## src/rtl/multicycle_ctrl_seq_if.sv

```systemverilog
// rtl/multicycle_ctrl_seq_if.sv - control/handshake bundle for the multicycle control sequencer
// Purpose: groups the decoder flags, memory handshakes and datapath enables.
// Ports (signals):
//   from master : stall, isSystype, isStype, isLtype, isJAL, isJALR,
//                 imem_ready, dmem_ready, resume
//   from slave  : state[STATE_W], fetch_req, dmem_req, wb_en, retire,
//                 retired_count[RET_W], halted, fault
// Modports: master (environment side), slave (sequencer side).
interface multicycle_ctrl_seq_if #(
  parameter int STATE_W = 4,
  parameter int RET_W   = 32
);
  logic               stall;
  logic               isSystype;
  logic               isStype;
  logic               isLtype;
  logic               isJAL;
  logic               isJALR;
  logic               imem_ready;
  logic               dmem_ready;
  logic               resume;
  logic [STATE_W-1:0] state;
  logic               fetch_req;
  logic               dmem_req;
  logic               wb_en;
  logic               retire;
  logic [RET_W-1:0]   retired_count;
  logic               halted;
  logic               fault;

  modport master (
    output stall, isSystype, isStype, isLtype, isJAL, isJALR,
           imem_ready, dmem_ready, resume,
    input  state, fetch_req, dmem_req, wb_en, retire, retired_count,
           halted, fault
  );

  modport slave (
    input  stall, isSystype, isStype, isLtype, isJAL, isJALR,
           imem_ready, dmem_ready, resume,
    output state, fetch_req, dmem_req, wb_en, retire, retired_count,
           halted, fault
  );
endinterface

```

## src/rtl/multicycle_ctrl_seq.sv

```systemverilog
// rtl/multicycle_ctrl_seq.sv - multicycle RV32 control sequencer with ready handshakes and watchdog
// Purpose: steps fetch/decode/execute/memory/writeback, waits on imem/dmem ready
//   with a timeout-to-FAULT watchdog, counts retired instructions.
// Ports:
//   clk  - clock, rising edge
//   rst  - asynchronous active-high reset
//   bus  - multicycle_ctrl_seq_if.slave (decoder flags, handshakes, enables, status)
// Parameters: STATE_W (>=4), TIMEOUT (0 disables watchdog), RET_W.
// Option macro: CTRL_RESUME_EN - when defined, resume=1 leaves HLT and retires
//   the SYSTEM instruction; otherwise HLT is terminal until rst.
module multicycle_ctrl_seq #(
  parameter int STATE_W = 4,
  parameter int TIMEOUT = 16,
  parameter int RET_W   = 32
) (
  input logic                 clk,
  input logic                 rst,
  multicycle_ctrl_seq_if.slave bus
);

  typedef enum logic [3:0] {
    S_RESET   = 4'd0,
    S_WAIT    = 4'd1,
    S_FETCH   = 4'd2,
    S_DECODE  = 4'd3,
    S_EXECUTE = 4'd4,
    S_MEM     = 4'd5,
    S_WB      = 4'd6,
    S_HLT     = 4'd7,
    S_FAULT   = 4'd8
  } state_e;

  // A zero TIMEOUT still gets a 1-bit counter so the datapath stays legal.
  localparam int CNT_W = (TIMEOUT > 0) ? $clog2(TIMEOUT + 1) : 1;
  localparam logic [CNT_W-1:0] CNT_LAST = (TIMEOUT > 0) ? CNT_W'(TIMEOUT - 1) : '0;

  state_e           state_q, state_d;
  logic [CNT_W-1:0] wd_cnt_q, wd_cnt_d;
  logic             retire_q, retire_d;
  logic [RET_W-1:0] count_q;
  logic             timed_out;

  // Decoder distinguishes JAL/JALR, but both simply write back like ALU ops.
`ifdef CTRL_RESUME_EN
  logic unused_flags;
  assign unused_flags = bus.isJAL ^ bus.isJALR;
`else
  logic unused_flags;
  assign unused_flags = bus.isJAL ^ bus.isJALR ^ bus.resume;
`endif

  always_ff @(posedge clk or posedge rst) begin
    if (rst) begin
      state_q  <= S_RESET;
      wd_cnt_q <= '0;
      retire_q <= 1'b0;
      count_q  <= '0;
    end else begin
      state_q  <= state_d;
      wd_cnt_q <= wd_cnt_d;
      retire_q <= retire_d;
      if (retire_d) begin
        count_q <= count_q + RET_W'(1);
      end
    end
  end

  always_comb begin
    state_d   = state_q;
    retire_d  = 1'b0;
    timed_out = (TIMEOUT > 0) && (wd_cnt_q == CNT_LAST);
    case (state_q)
      S_RESET:   state_d = S_WAIT;
      S_WAIT:    if (!bus.stall) state_d = S_FETCH;
      S_FETCH: begin
        // ready is checked first so a last-cycle response still proceeds
        if (bus.imem_ready)  state_d = S_DECODE;
        else if (timed_out)  state_d = S_FAULT;
      end
      S_DECODE:  state_d = bus.isSystype ? S_HLT : S_EXECUTE;
      S_EXECUTE: state_d = (bus.isLtype || bus.isStype) ? S_MEM : S_WB;
      S_MEM: begin
        if (bus.dmem_ready) begin
          if (bus.isLtype) begin
            state_d = S_WB;
          end else begin
            state_d  = S_WAIT;
            retire_d = 1'b1;
          end
        end else if (timed_out) begin
          state_d = S_FAULT;
        end
      end
      S_WB: begin
        state_d  = S_WAIT;
        retire_d = 1'b1;
      end
      S_HLT: begin
`ifdef CTRL_RESUME_EN
        if (bus.resume) begin
          state_d  = S_WAIT;
          retire_d = 1'b1;
        end
`endif
      end
      S_FAULT:   state_d = S_FAULT;
      default:   state_d = S_RESET;
    endcase

    // Counter runs only while lingering in a wait state; any entry clears it.
    if ((state_d == state_q) && ((state_q == S_FETCH) || (state_q == S_MEM))) begin
      wd_cnt_d = wd_cnt_q + CNT_W'(1);
    end else begin
      wd_cnt_d = '0;
    end
  end

  assign bus.state         = STATE_W'(state_q);
  assign bus.fetch_req     = (state_q == S_FETCH);
  assign bus.dmem_req      = (state_q == S_MEM);
  assign bus.wb_en         = (state_q == S_WB);
  assign bus.halted        = (state_q == S_HLT);
  assign bus.fault         = (state_q == S_FAULT);
  assign bus.retire        = retire_q;
  assign bus.retired_count = count_q;

endmodule
```

## src/flat_wrapper.sv

```systemverilog
// flat-port wrapper written by rule: the top's interface ports become plain ports
module multicycle_ctrl_seq_flat 
#(
  parameter int STATE_W = 4,
  parameter int TIMEOUT = 16,
  parameter int RET_W   = 32
)
  (clk, rst, bus_stall, bus_isSystype, bus_isStype, bus_isLtype, bus_isJAL, bus_isJALR, bus_imem_ready, bus_dmem_ready, bus_resume, bus_state, bus_fetch_req, bus_dmem_req, bus_wb_en, bus_retire, bus_retired_count, bus_halted, bus_fault);
  multicycle_ctrl_seq_if #(.STATE_W(STATE_W), .RET_W(RET_W)) bus_i ();
  input logic clk;
  input logic rst;
  input wire logic [$bits(bus_i.stall)-1:0] bus_stall;
  input wire logic [$bits(bus_i.isSystype)-1:0] bus_isSystype;
  input wire logic [$bits(bus_i.isStype)-1:0] bus_isStype;
  input wire logic [$bits(bus_i.isLtype)-1:0] bus_isLtype;
  input wire logic [$bits(bus_i.isJAL)-1:0] bus_isJAL;
  input wire logic [$bits(bus_i.isJALR)-1:0] bus_isJALR;
  input wire logic [$bits(bus_i.imem_ready)-1:0] bus_imem_ready;
  input wire logic [$bits(bus_i.dmem_ready)-1:0] bus_dmem_ready;
  input wire logic [$bits(bus_i.resume)-1:0] bus_resume;
  output wire logic [$bits(bus_i.state)-1:0] bus_state;
  output wire logic [$bits(bus_i.fetch_req)-1:0] bus_fetch_req;
  output wire logic [$bits(bus_i.dmem_req)-1:0] bus_dmem_req;
  output wire logic [$bits(bus_i.wb_en)-1:0] bus_wb_en;
  output wire logic [$bits(bus_i.retire)-1:0] bus_retire;
  output wire logic [$bits(bus_i.retired_count)-1:0] bus_retired_count;
  output wire logic [$bits(bus_i.halted)-1:0] bus_halted;
  output wire logic [$bits(bus_i.fault)-1:0] bus_fault;
  assign bus_i.stall = bus_stall;
  assign bus_i.isSystype = bus_isSystype;
  assign bus_i.isStype = bus_isStype;
  assign bus_i.isLtype = bus_isLtype;
  assign bus_i.isJAL = bus_isJAL;
  assign bus_i.isJALR = bus_isJALR;
  assign bus_i.imem_ready = bus_imem_ready;
  assign bus_i.dmem_ready = bus_dmem_ready;
  assign bus_i.resume = bus_resume;
  assign bus_state = bus_i.state;
  assign bus_fetch_req = bus_i.fetch_req;
  assign bus_dmem_req = bus_i.dmem_req;
  assign bus_wb_en = bus_i.wb_en;
  assign bus_retire = bus_i.retire;
  assign bus_retired_count = bus_i.retired_count;
  assign bus_halted = bus_i.halted;
  assign bus_fault = bus_i.fault;
  multicycle_ctrl_seq #(.STATE_W(STATE_W), .TIMEOUT(TIMEOUT), .RET_W(RET_W)) u_core (.clk(clk), .rst(rst), .bus(bus_i));
endmodule
```

## config.mk

```make
export PLATFORM = asap7
export DESIGN_NAME = multicycle_ctrl_seq_flat
export DESIGN_NICKNAME = d
export VERILOG_FILES = /design/src/rtl/multicycle_ctrl_seq_if.sv /design/src/rtl/multicycle_ctrl_seq.sv /design/src/flat_wrapper.sv
export SDC_FILE = /design/constraint.sdc
export NUM_CORES = 1
export LEC_CHECK = 0
export BUFFER_PORTS_ARGS = -buffer_cell BUFx2_ASAP7_75t_R
export CELL_PAD_IN_SITES_DETAIL_PLACEMENT = 1
export CELL_PAD_IN_SITES_GLOBAL_PLACEMENT = 1
export CORE_ASPECT_RATIO = 1.5
export CORE_MARGIN = 0.5
export CORE_UTILIZATION = 44
export CORNER = TC
export DETAILED_ROUTE_END_ITERATION = 10
export PLACE_DENSITY = 0.84
export SYNTH_ARGS = -nofsm -noshare
export SYNTH_HDL_FRONTEND = slang
export SYNTH_SLANG_ARGS = --single-unit
```

## constraint.sdc

```tcl
# times in ps, capacitances in fF
create_clock -name clk -period 505 [get_ports clk]
set_input_delay 50.5 -clock clk [delete_from_list [all_inputs] [get_ports clk]]
set_output_delay 50.5 -clock clk [all_outputs]
set_load 10 [all_outputs]
```

* After elaboration in Yosys (flattened, before gate mapping)
Cells that the tools add are included.
Word-level totals: bits in latches 0, memories kept 0, input bits 11, memory bits (read-only) 0, word-level logic and storage cells 33, RAM bits 0, register bits after elaboration 42, output and inout port bits 42
Operators by class: order comparisons 0, bitwise logic cells 0, divide/modulo/power cells 0, multipliers 0, shift-type cells 0, eq/ne operators 10, add/subtract/negate cells 2, reductions and logical operators 5, multiplexer cells 12
Operators by type and width (number):
- adder 32 x 1 -> 32 bit, second input constant | 1
- case mux 4 bit (8 select lines) | 1
- equality test 4 x 3 -> 1 bit, second input constant | 4
- two-way mux 4 bit | 4
- equality test 4 x 2 -> 1 bit, second input constant | 2
- adder 5 x 1 -> 5 bit, second input constant | 1
- equality test 5 x 4 -> 1 bit, second input constant | 1
- two-way mux 5 bit | 1
- equality test 4 x 1 -> 1 bit, second input constant | 1
- equality test 4 bit | 1
- equality test 4 bit, second input constant | 1
- logical NOT 4 bit | 1
- two-way mux 2 bit | 2
- two-way mux 3 bit | 1
- logical OR 1 bit | 2
- two-way mux 1 bit | 2
- case mux 1 bit (2 select lines) | 1
- OR reduction 2 bit | 1
- logical AND 1 bit | 1

* Logic depth before layout (Yosys ltp)
Gate-level depths: netlist (run 1).
word-level depth 7, mapped depth 8, gate-level depth less buffers 6

* Worst setup path before layout (run 1)
OpenSTA, ideal clock, no wires.
kind reg-to-reg, from reg u_core.state_q[2] (netlist: u_core.bus.state[2]), to reg u_core.wd_cnt_q[3], arrival 358.5 ps, stages on the path, launching flop included 9, library setup time 22.4 ps, data required time 482.6 ps, buffers on the path 2, path slack 124.1 ps, period minus slack after synthesis 380.9 ps, cell sequence DFFASRHQNx1 BUFx2 INVx1 AND4x1 BUFx2 AO22x1 AO211x2 OA211x2 AND4x1
Between the ends: elaborated cells between the ends (all ways) 19, classes of those cells eq/ne (9); mux (6); reduce/logical (4)
RTL lines:
- start: declaration | RTL line multicycle_ctrl_seq.sv:37 | state_e state_q, state_d;
- start signal: assignment | RTL line multicycle_ctrl_seq.sv:59 | state_q <= state_d;
- equality test 4 x 3 -> 1 bit *
- net bus_dmem_req | RTL line flat_wrapper.sv:23 | output wire logic [$bits(bus_i.dmem_req)-1:0] bus_dmem_req;
- case mux 4 bit (8 select lines) | RTL line multicycle_ctrl_seq.sv:72 | case (state_q)
- equality test 4 bit | RTL line multicycle_ctrl_seq.sv:111 | if ((state_d == state_q) && ((state_q == S_FETCH) || (state_q == S_MEM))) begin
- logical AND 1 bit * | RTL line multicycle_ctrl_seq.sv:111
- two-way mux 5 bit * | RTL line multicycle_ctrl_seq.sv:111
- net u_core.wd_cnt_d[3] | RTL line multicycle_ctrl_seq.sv:38 | logic [CNT_W-1:0] wd_cnt_q, wd_cnt_d;
- end signal: assignment | RTL line multicycle_ctrl_seq.sv:60 | wd_cnt_q <= wd_cnt_d;
- end: declaration | RTL line multicycle_ctrl_seq.sv:38
Mark *: on every way through the listed nets, which the timed path passes. The rest lies on a longest branch. A chain may end at the register's enable or synchronous reset.

* Worst setup path after layout (run 1)
from reg u_core.state_q[3] (netlist: u_core.bus.state[3]), to reg u_core.count_q[21] (netlist: u_core.bus.retired_count[21])
Between the ends: cells in the longest elaborated chain, start to end 2, elaborated cells between the ends (all ways) 3, classes of those cells eq/ne (2); mux (1)
RTL lines:
- equality test 4 x 3 -> 1 bit | RTL line multicycle_ctrl_seq.sv:72
- case mux 1 bit (2 select lines) * | RTL line multicycle_ctrl_seq.sv:72
- end signal: assignment | RTL line multicycle_ctrl_seq.sv:63 | count_q <= count_q + RET_W'(1);
- end: declaration | RTL line multicycle_ctrl_seq.sv:40 | logic [RET_W-1:0] count_q;
Every way passes the cells marked *; elsewhere a longest branch is shown, timed or not.

==> flow_summary.json, run 1 <==
{
  "ys_types": 29,
  "dpl_cell_area_sq_um": 40.44,
  "wire_per_inst_um": 1.537,
  "ys_ff_latch": 42,
  "cp-end-kind": "register",
  "synth.top_cells.by_count": "46 x INVx1, 42 x DFFASRHQNx1, 22 x XNOR2x2",
  "rsz0062_at_grt": "no",
  "ant_nets": 0,
  "drc": 0,
  "first_global_vias": 2357,
  "path_class": "register to register",
  "p_total_w": 0.0003879,
  "grt_remaining_overflow": 0,
  "yosysMostFrequentCell": "INVx1",
  "synthCells": 226,
  "vias_per_cell": 5.761,
  "fin_crit_sh_pct": 83.19,
  "syn_avg_cell_area_sq_um": 0.1470,
  "area_growth_pct": 24.23,
  "postCtsSetupRepairBufs": 0,
  "drv_cap": 0,
  "finalMaxSlewViolations": 0,
  "tightest_slew_ps": 128.0,
  "min_period_ps": 420.1,
  "drt-initial-drc-count": 21,
  "diodes": 0,
  "die_x_um": 8.093,
  "cts_htree_levels": 2,
  "path_max_fanout": 14,
  "whs_ps": 30.93,
  "yosys.area.top_type_share_pct": 47.94,
  "start_util_pct": 44.93,
  "m3_length_um": 344,
  "final_nets": 329,
  "ys_seq_area_share_pct": 47.94,
  "gp_congestion": 0.5269,
  "fin_tns_setup_ps": 0,
  "syn-cell-area_sq_um": 33.21,
  "path_clk_slew_ps": 35,
  "root_buffer": "BUFx2",
  "vdd.ir_drop.worst_mv": 1.857,
  "grt_max_degree": 43,
  "crit_top_cell": "OR4x1",
  "insertion_delay_ps": 56,
  "final_util_pct": 55.82,
  "cp.arrival_ps": 456,
  "max_freq_mhz": 2380,
  "ys.flop_type": "DFFASRHQNx1",
  "ys_top_cells_by_area": "DFFASRHQNx1 48%, XNOR2x2 11%, INVx1 6.1%",
  "yosys_warnings": 1,
  "layout-drive-gt1-share_pct": 32.60,
  "hp-class": "primary input to asynchronous set/reset pin",
  "synthArstFlopShare_pct": 100.0,
  "drt_wl_total_um": 610,
  "grtUsageTotal_pct": 8.541,
  "rows": 39,
  "cts_resized": 0,
  "grt_pass1_wl_um": 1044,
  "port_buffers": 49,
  "dp_hpwl_um": 467.9,
  "fin_area_sq_um": 41.26,
  "placeableCoreArea_sq_um": 73.92,
  "clockBufferDepth": 2,
  "m4WireLength_um": 33,
  "worstPathRequired_ps": 541,
  "cp_slowest_cell": "DFFASRHQNx1",
  "finalHoldViolations": 0,
  "status": "finished clean",
  "critPathLaunchType": "register",
  "clock-skew-final_ps": 6.467,
  "first_pass_iters": 2,
  "cts_buffers": 5,
  "power.density_nw_per_um2": 9401,
  "holdBufCountCts": 0,
  "vias": 2287,
  "ios": 53,
  "setup_viol": 0,
  "cts_tree": "done",
  "die_y_um": 11.64,
  "relSlewSlack_pct": 59.99,
  "crit_chain": "INVx1 > OR4x1 > AO21x1 > OR4x1 > OR5x1 > XNOR2x1",
  "leakagePower_nw": 30.44,
  "wl_m2_um": 213,
  "max_stage_delay_ps": 98,
  "design.die.area_sq_um": 94.20,
  "yosys.area.top_type": "DFFASRHQNx1",
  "cts.sinks": 42
}
stage by stage:
stage	std cells	worst slack, ps
floorplan	267	124.1
finish	397	84.89
global route	397	72.02
global placement	389	90.57
CTS	397	85.43
detailed placement	389	87.71
registers in the layout, indices dropped and copies added, names as in the netlist:
signal,flops
u_core.bus.retire,1
u_core.wd_cnt_q,5
u_core.bus.retired_count,32
u_core.bus.state,4
cell families after synthesis:
family	count (synthesis)	share of synthesized area, %
AND/OR/NAND/NOR	82	23.49
buffers and inverters	54	8.077
XOR/XNOR	27	13.21
other	1	0.1317
AO/OA/AOI/OAI	20	7.155
flip-flops	42	47.94
final timing paths:
kind / slack (ps) / cells past startpoint / end / from
setup / recovery: 85 / 6 / u_core.bus.retired_count[21] / u_core.bus.state[3]
hold / removal: 31 / 3 / u_core.bus.retired_count[19] / rst
setup reg to reg: 85 / 6 / u_core.bus.retired_count[21] / u_core.bus.state[3]
hold reg to reg: 65 / 2 / u_core.bus.retired_count[31] / u_core.bus.retired_count[31]
max in group asynchronous: 439 / 3 / u_core.bus.retired_count[10] / rst
min in group clk: 38 / 5 / u_core.bus.state[3] / bus_imem_ready
area by class of cell:
class	instances	area, sq um
Tap cell	78	2.274
Fill cell	547	32.66
Tie cell	42	1.837
Timing Repair Buffer	52	3.835
Multi-Input combinational cell	129	14.57
Clock buffer	8	0.8165
Inverter	46	2.012
Sequential cell	42	15.92
power breakdown:
part	switching (W)	total, W	internal, W
Sequential	0.0000198	0.000123	0.000104
Clock	0.0000312	0.0000581	0.0000269
Combinational	0.000135	0.000206	0.0000716
worst max-delay path: cells and delay by family, from the launching register on:
kind / cells / cell delay, ps
AND/OR/NAND/NOR: 3 / 186
buffers and inverters: 1 / 42
flip-flops: 1 / 98
XOR/XNOR: 1 / 15
AO/OA/AOI/OAI: 1 / 58
metal layers:
layer	share of wire (%)	GRT usage, %	vias up
M7	0	0	-
M6	0	0	0
M5	3.1	3.369	0
M4	5.4	2.355	22
M3	56	19.54	89
M2	35	16.15	1304
M1	-	-	872
cells in the final DEF (no fill, tap or decap), types with 2 or more instances in the layout:
| master | Yosys | routed |
|---|---|---|
| AND2x2 | 10 | 10 |
| BUFx2 | 6 | 55 |
| XNOR2x1 | 4 | 4 |
| OR5x1 | 7 | 7 |
| OR4x1 | 13 | 13 |
| OA21x2 | 2 | 2 |
| AO21x1 | 4 | 4 |
| TIEHIx1 | 1 | 42 |
| OR3x1 | 14 | 14 |
| NOR2x1 | 6 | 6 |
| BUFx3 | 1 | 3 |
| INVx1 | 46 | 46 |
| XNOR2x2 | 22 | 22 |
| DFFASRHQNx1 | 42 | 42 |
| NAND2x1 | 10 | 10 |
| OAI21x1 | 8 | 8 |
| AND3x1 | 6 | 6 |
| AND4x1 | 9 | 9 |
| OR2x2 | 5 | 5 |
No activity file was read; power rests on OpenSTA's default activity.
==> run 2: changes to the inputs <==
--- a/config.mk
+++ b/config.mk
@@ -5,12 +5,13 @@
 export SDC_FILE = /design/constraint.sdc
 export NUM_CORES = 1
 export LEC_CHECK = 0
+export ABC_AREA = 1
 export BUFFER_PORTS_ARGS = -buffer_cell BUFx2_ASAP7_75t_R
 export CELL_PAD_IN_SITES_DETAIL_PLACEMENT = 1
 export CELL_PAD_IN_SITES_GLOBAL_PLACEMENT = 1
 export CORE_ASPECT_RATIO = 1.5
 export CORE_MARGIN = 0.5
-export CORE_UTILIZATION = 44
+export CORE_UTILIZATION = 45
 export CORNER = TC
 export DETAILED_ROUTE_END_ITERATION = 10
 export PLACE_DENSITY = 0.84
==> constraint.sdc (replaced) <==
# times in ps, capacitances in fF
create_clock -name clk -period 420 [get_ports clk]
set_input_delay 42 -clock clk [delete_from_list [all_inputs] [get_ports clk]]
set_output_delay 42 -clock clk [all_outputs]
set_load 10 [all_outputs]
==> flow_summary.json, run 2 <==
{
  "most-common-layout-cells": "54 x INVx1, 49 x BUFx2, 42 x DFFASRHQNx1, 42 x TIEHIx1, 34 x NOR2x1",
  "holdBufCountCts": 0,
  "gp_congestion": 0.5339,
  "cts_htree_levels": 2,
  "path_clk_slew_ps": 28,
  "max_freq_mhz": 2782,
  "power.density_nw_per_um2": 9457,
  "syn_avg_cell_area_sq_um": 0.1372,
  "wire_per_inst_um": 1.575,
  "ys_ff_latch": 42,
  "final_util_pct": 56.06,
  "path_max_fanout": 9,
  "relSlewSlack_pct": 44.64,
  "cp.arrival_ps": 405,
  "largest_reg_flops": 32,
  "dp_hpwl_um": 608.4,
  "ys_types": 36,
  "postCtsSetupRepairBufs": 0,
  "fin_tns_setup_ps": 0,
  "ys.flop_type": "DFFASRHQNx1",
  "grt_pass1_wl_um": 1248,
  "drc": 0,
  "synthArstFlopShare_pct": 100.0,
  "cts_resized": 0,
  "dpl_cell_area_sq_um": 47.50,
  "ant_nets": 0,
  "syn-cell-area_sq_um": 39.94,
  "final_nets": 397,
  "synthCells": 291,
  "startpoint": "u_core.bus.state[0]",
  "yosys.area.top_type_share_pct": 39.87,
  "worstPathRequired_ps": 465,
  "ff2ff_setup_slack_ps": 60,
  "r2r_cells": 7,
  "cts_tree": "done",
  "grtUsageTotal_pct": 9.121,
  "cp.depth": 7,
  "layout_commonest_cell": "INVx1",
  "synth_compound_area_share_pct": 7.777,
  "placeableCoreArea_sq_um": 86.34,
  "crit_chain": "NOR2x2 > AND2x4 > AOI21x1 > BUFx3 > OR3x1 > NOR2x1 > XOR2x2",
  "min_period_ps": 359.5,
  "drt_wl_total_um": 742,
  "port_buffers": 49,
  "dp_cells": 463,
  "cts.sinks": 42,
  "synth.top_cells.by_count": "54 x INVx1, 42 x DFFASRHQNx1, 34 x NOR2x1",
  "critPathLaunchType": "register",
  "area_growth_pct": 21.21,
  "design.die.area_sq_um": 109.0,
  "vdd.ir_drop.worst_mv": 3.818,
  "cp-end-kind": "register",
  "insertion_delay_ps": 58,
  "cts_buffers": 5,
  "fin_area_sq_um": 48.41,
  "reg2reg_to": "u_core.bus.retired_count[8]",
  "status": "finished clean",
  "clockBufferDepth": 2,
  "rr_startpoint": "u_core.bus.state[0]",
  "clock-skew-final_ps": 4.291,
  "post_synth_xor_area_fraction_pct": 10.95,
  "layout-drive-gt1-share_pct": 29.97,
  "ios": 53,
  "yosysMostFrequentCell": "INVx1",
  "ys_seq_area_share_pct": 39.87,
  "diodes": 0,
  "path_class": "register to register",
  "grt_remaining_overflow": 0,
  "tightest_slew_ps": 177.1,
  "leakagePower_nw": 35.97,
  "finalHoldViolations": 0,
  "synth_simple_gate_area_share_pct": 33.44,
  "vias_per_cell": 5.541,
  "die_x_um": 8.691,
  "first_pass_iters": 2,
  "synth_comb_area_leader": "simple AND/OR/NAND/NOR gates",
  "drv_cap": 0,
  "fin_cells": 471,
  "yosys.area.top_type": "DFFASRHQNx1",
  "critical-path-top-delay-family": "simple AND/OR/NAND/NOR gates",
  "hp-class": "primary input to asynchronous set/reset pin",
  "fin_crit_sh_pct": 85.60,
  "die_y_um": 12.54,
  "drt-initial-drc-count": 38,
  "rsz0062_at_grt": "no",
  "start_util_pct": 46.25,
  "first_global_vias": 2752,
  "ys_top_cells_by_area": "DFFASRHQNx1 40%, XOR2x2 9.2%, NOR2x1 7.4%",
  "finalMaxSlewViolations": 0,
  "rows": 42,
  "root_buffer": "BUFx4",
  "yosys_warnings": 1,
  "cp_slowest_cell": "DFFASRHQNx1",
  "synthAdderAreaFrac_pct": 0,
  "grt_max_degree": 24,
  "max_stage_delay_ps": 99,
  "crit_buf_inv": 1,
  "vias": 2610,
  "setup_viol": 0
}
## run 2: final cells by class
| type | instances | area [sq um] |
|---|---|---|
| Fill cell | 661 | 37.94 |
| Multi-Input combinational cell | 185 | 20.83 |
| Sequential cell | 42 | 15.92 |
| Timing Repair Buffer | 51 | 3.747 |
| Inverter | 59 | 2.712 |
| Tap cell | 84 | 2.449 |
| Tie cell | 42 | 1.837 |
| Clock buffer | 6 | 0.7144 |
| Clock inverter | 2 | 0.1895 |
## run 2: worst register-to-register path, delay by kind of cell (launching register included)
| family | cells | stage delay, ps |
|---|---|---|
| AOI/OAI and AO/OA | 1 | 50 |
| buffers and inverters | 1 | 49 |
| xor gates and xnor gates | 1 | 36 |
| and+or+nand+nor | 4 | 113 |
| DFF | 1 | 99 |
## run 2: logic make-up (layout without fill, tap and decap cells)
| group | Yosys count | count (layout) |
|---|---|---|
| compound gates | 28 | 28 |
| xor+xnor | 27 | 27 |
| buf+inv | 63 | 118 |
| flops | 42 | 42 |
| other cells | 1 | 42 |
| simple gates | 130 | 130 |
## run 2: per-stage QoR
| step | hold WS (ps) | worst slack (ps) | total power [W] |
|---|---|---|---|
| 2_1_floorplan | 59.35 | 90.21 | 0.0003508 |
| 3_3_place_gp | 60.93 | 71.41 | 0.0003818 |
| 3_5_place_dp | 62.47 | 65.92 | 0.0003853 |
| 4_1_cts | 22.20 | 62.51 | 0.0004613 |
| 5_1_grt | 23.05 | 48.01 | 0.0004751 |
| 6_report | 17.96 | 60.49 | 0.0004578 |
## run 2: where the power goes
group	internal [W]	leakage, nW	switching [W]
clock network	0.0000342	1.13	0.0000424
registers	0.000109	6.72	0.0000240
logic	0.0000717	28.1	0.000176
## run 2: how the worst max path moves through the flow
stage,endpoint,slack [ps]
after floorplan,u_core.bus.retired_count[2],90
after global placement,u_core.bus.retired_count[8],71
after detailed placement,u_core.bus.retired_count[8],66
after CTS,u_core.bus.retired_count[8],63
after global routing,u_core.bus.retired_count[8],48
final,u_core.bus.retired_count[8],60
## run 2: per-layer routing
metal | vias to the layer above | routed length (um) | global-route usage (%) | share of wire, %
M4 | 29 | 38 | 2.327 | 5.1
M1 | 1036 | - | - | -
M2 | 1449 | 245 | 16.19 | 33
M3 | 96 | 431 | 22.20 | 58
M6 | 0 | 0 | 0 | 0
M5 | 0 | 26 | 3.092 | 3.5
M7 | - | 0 | 0 | 0
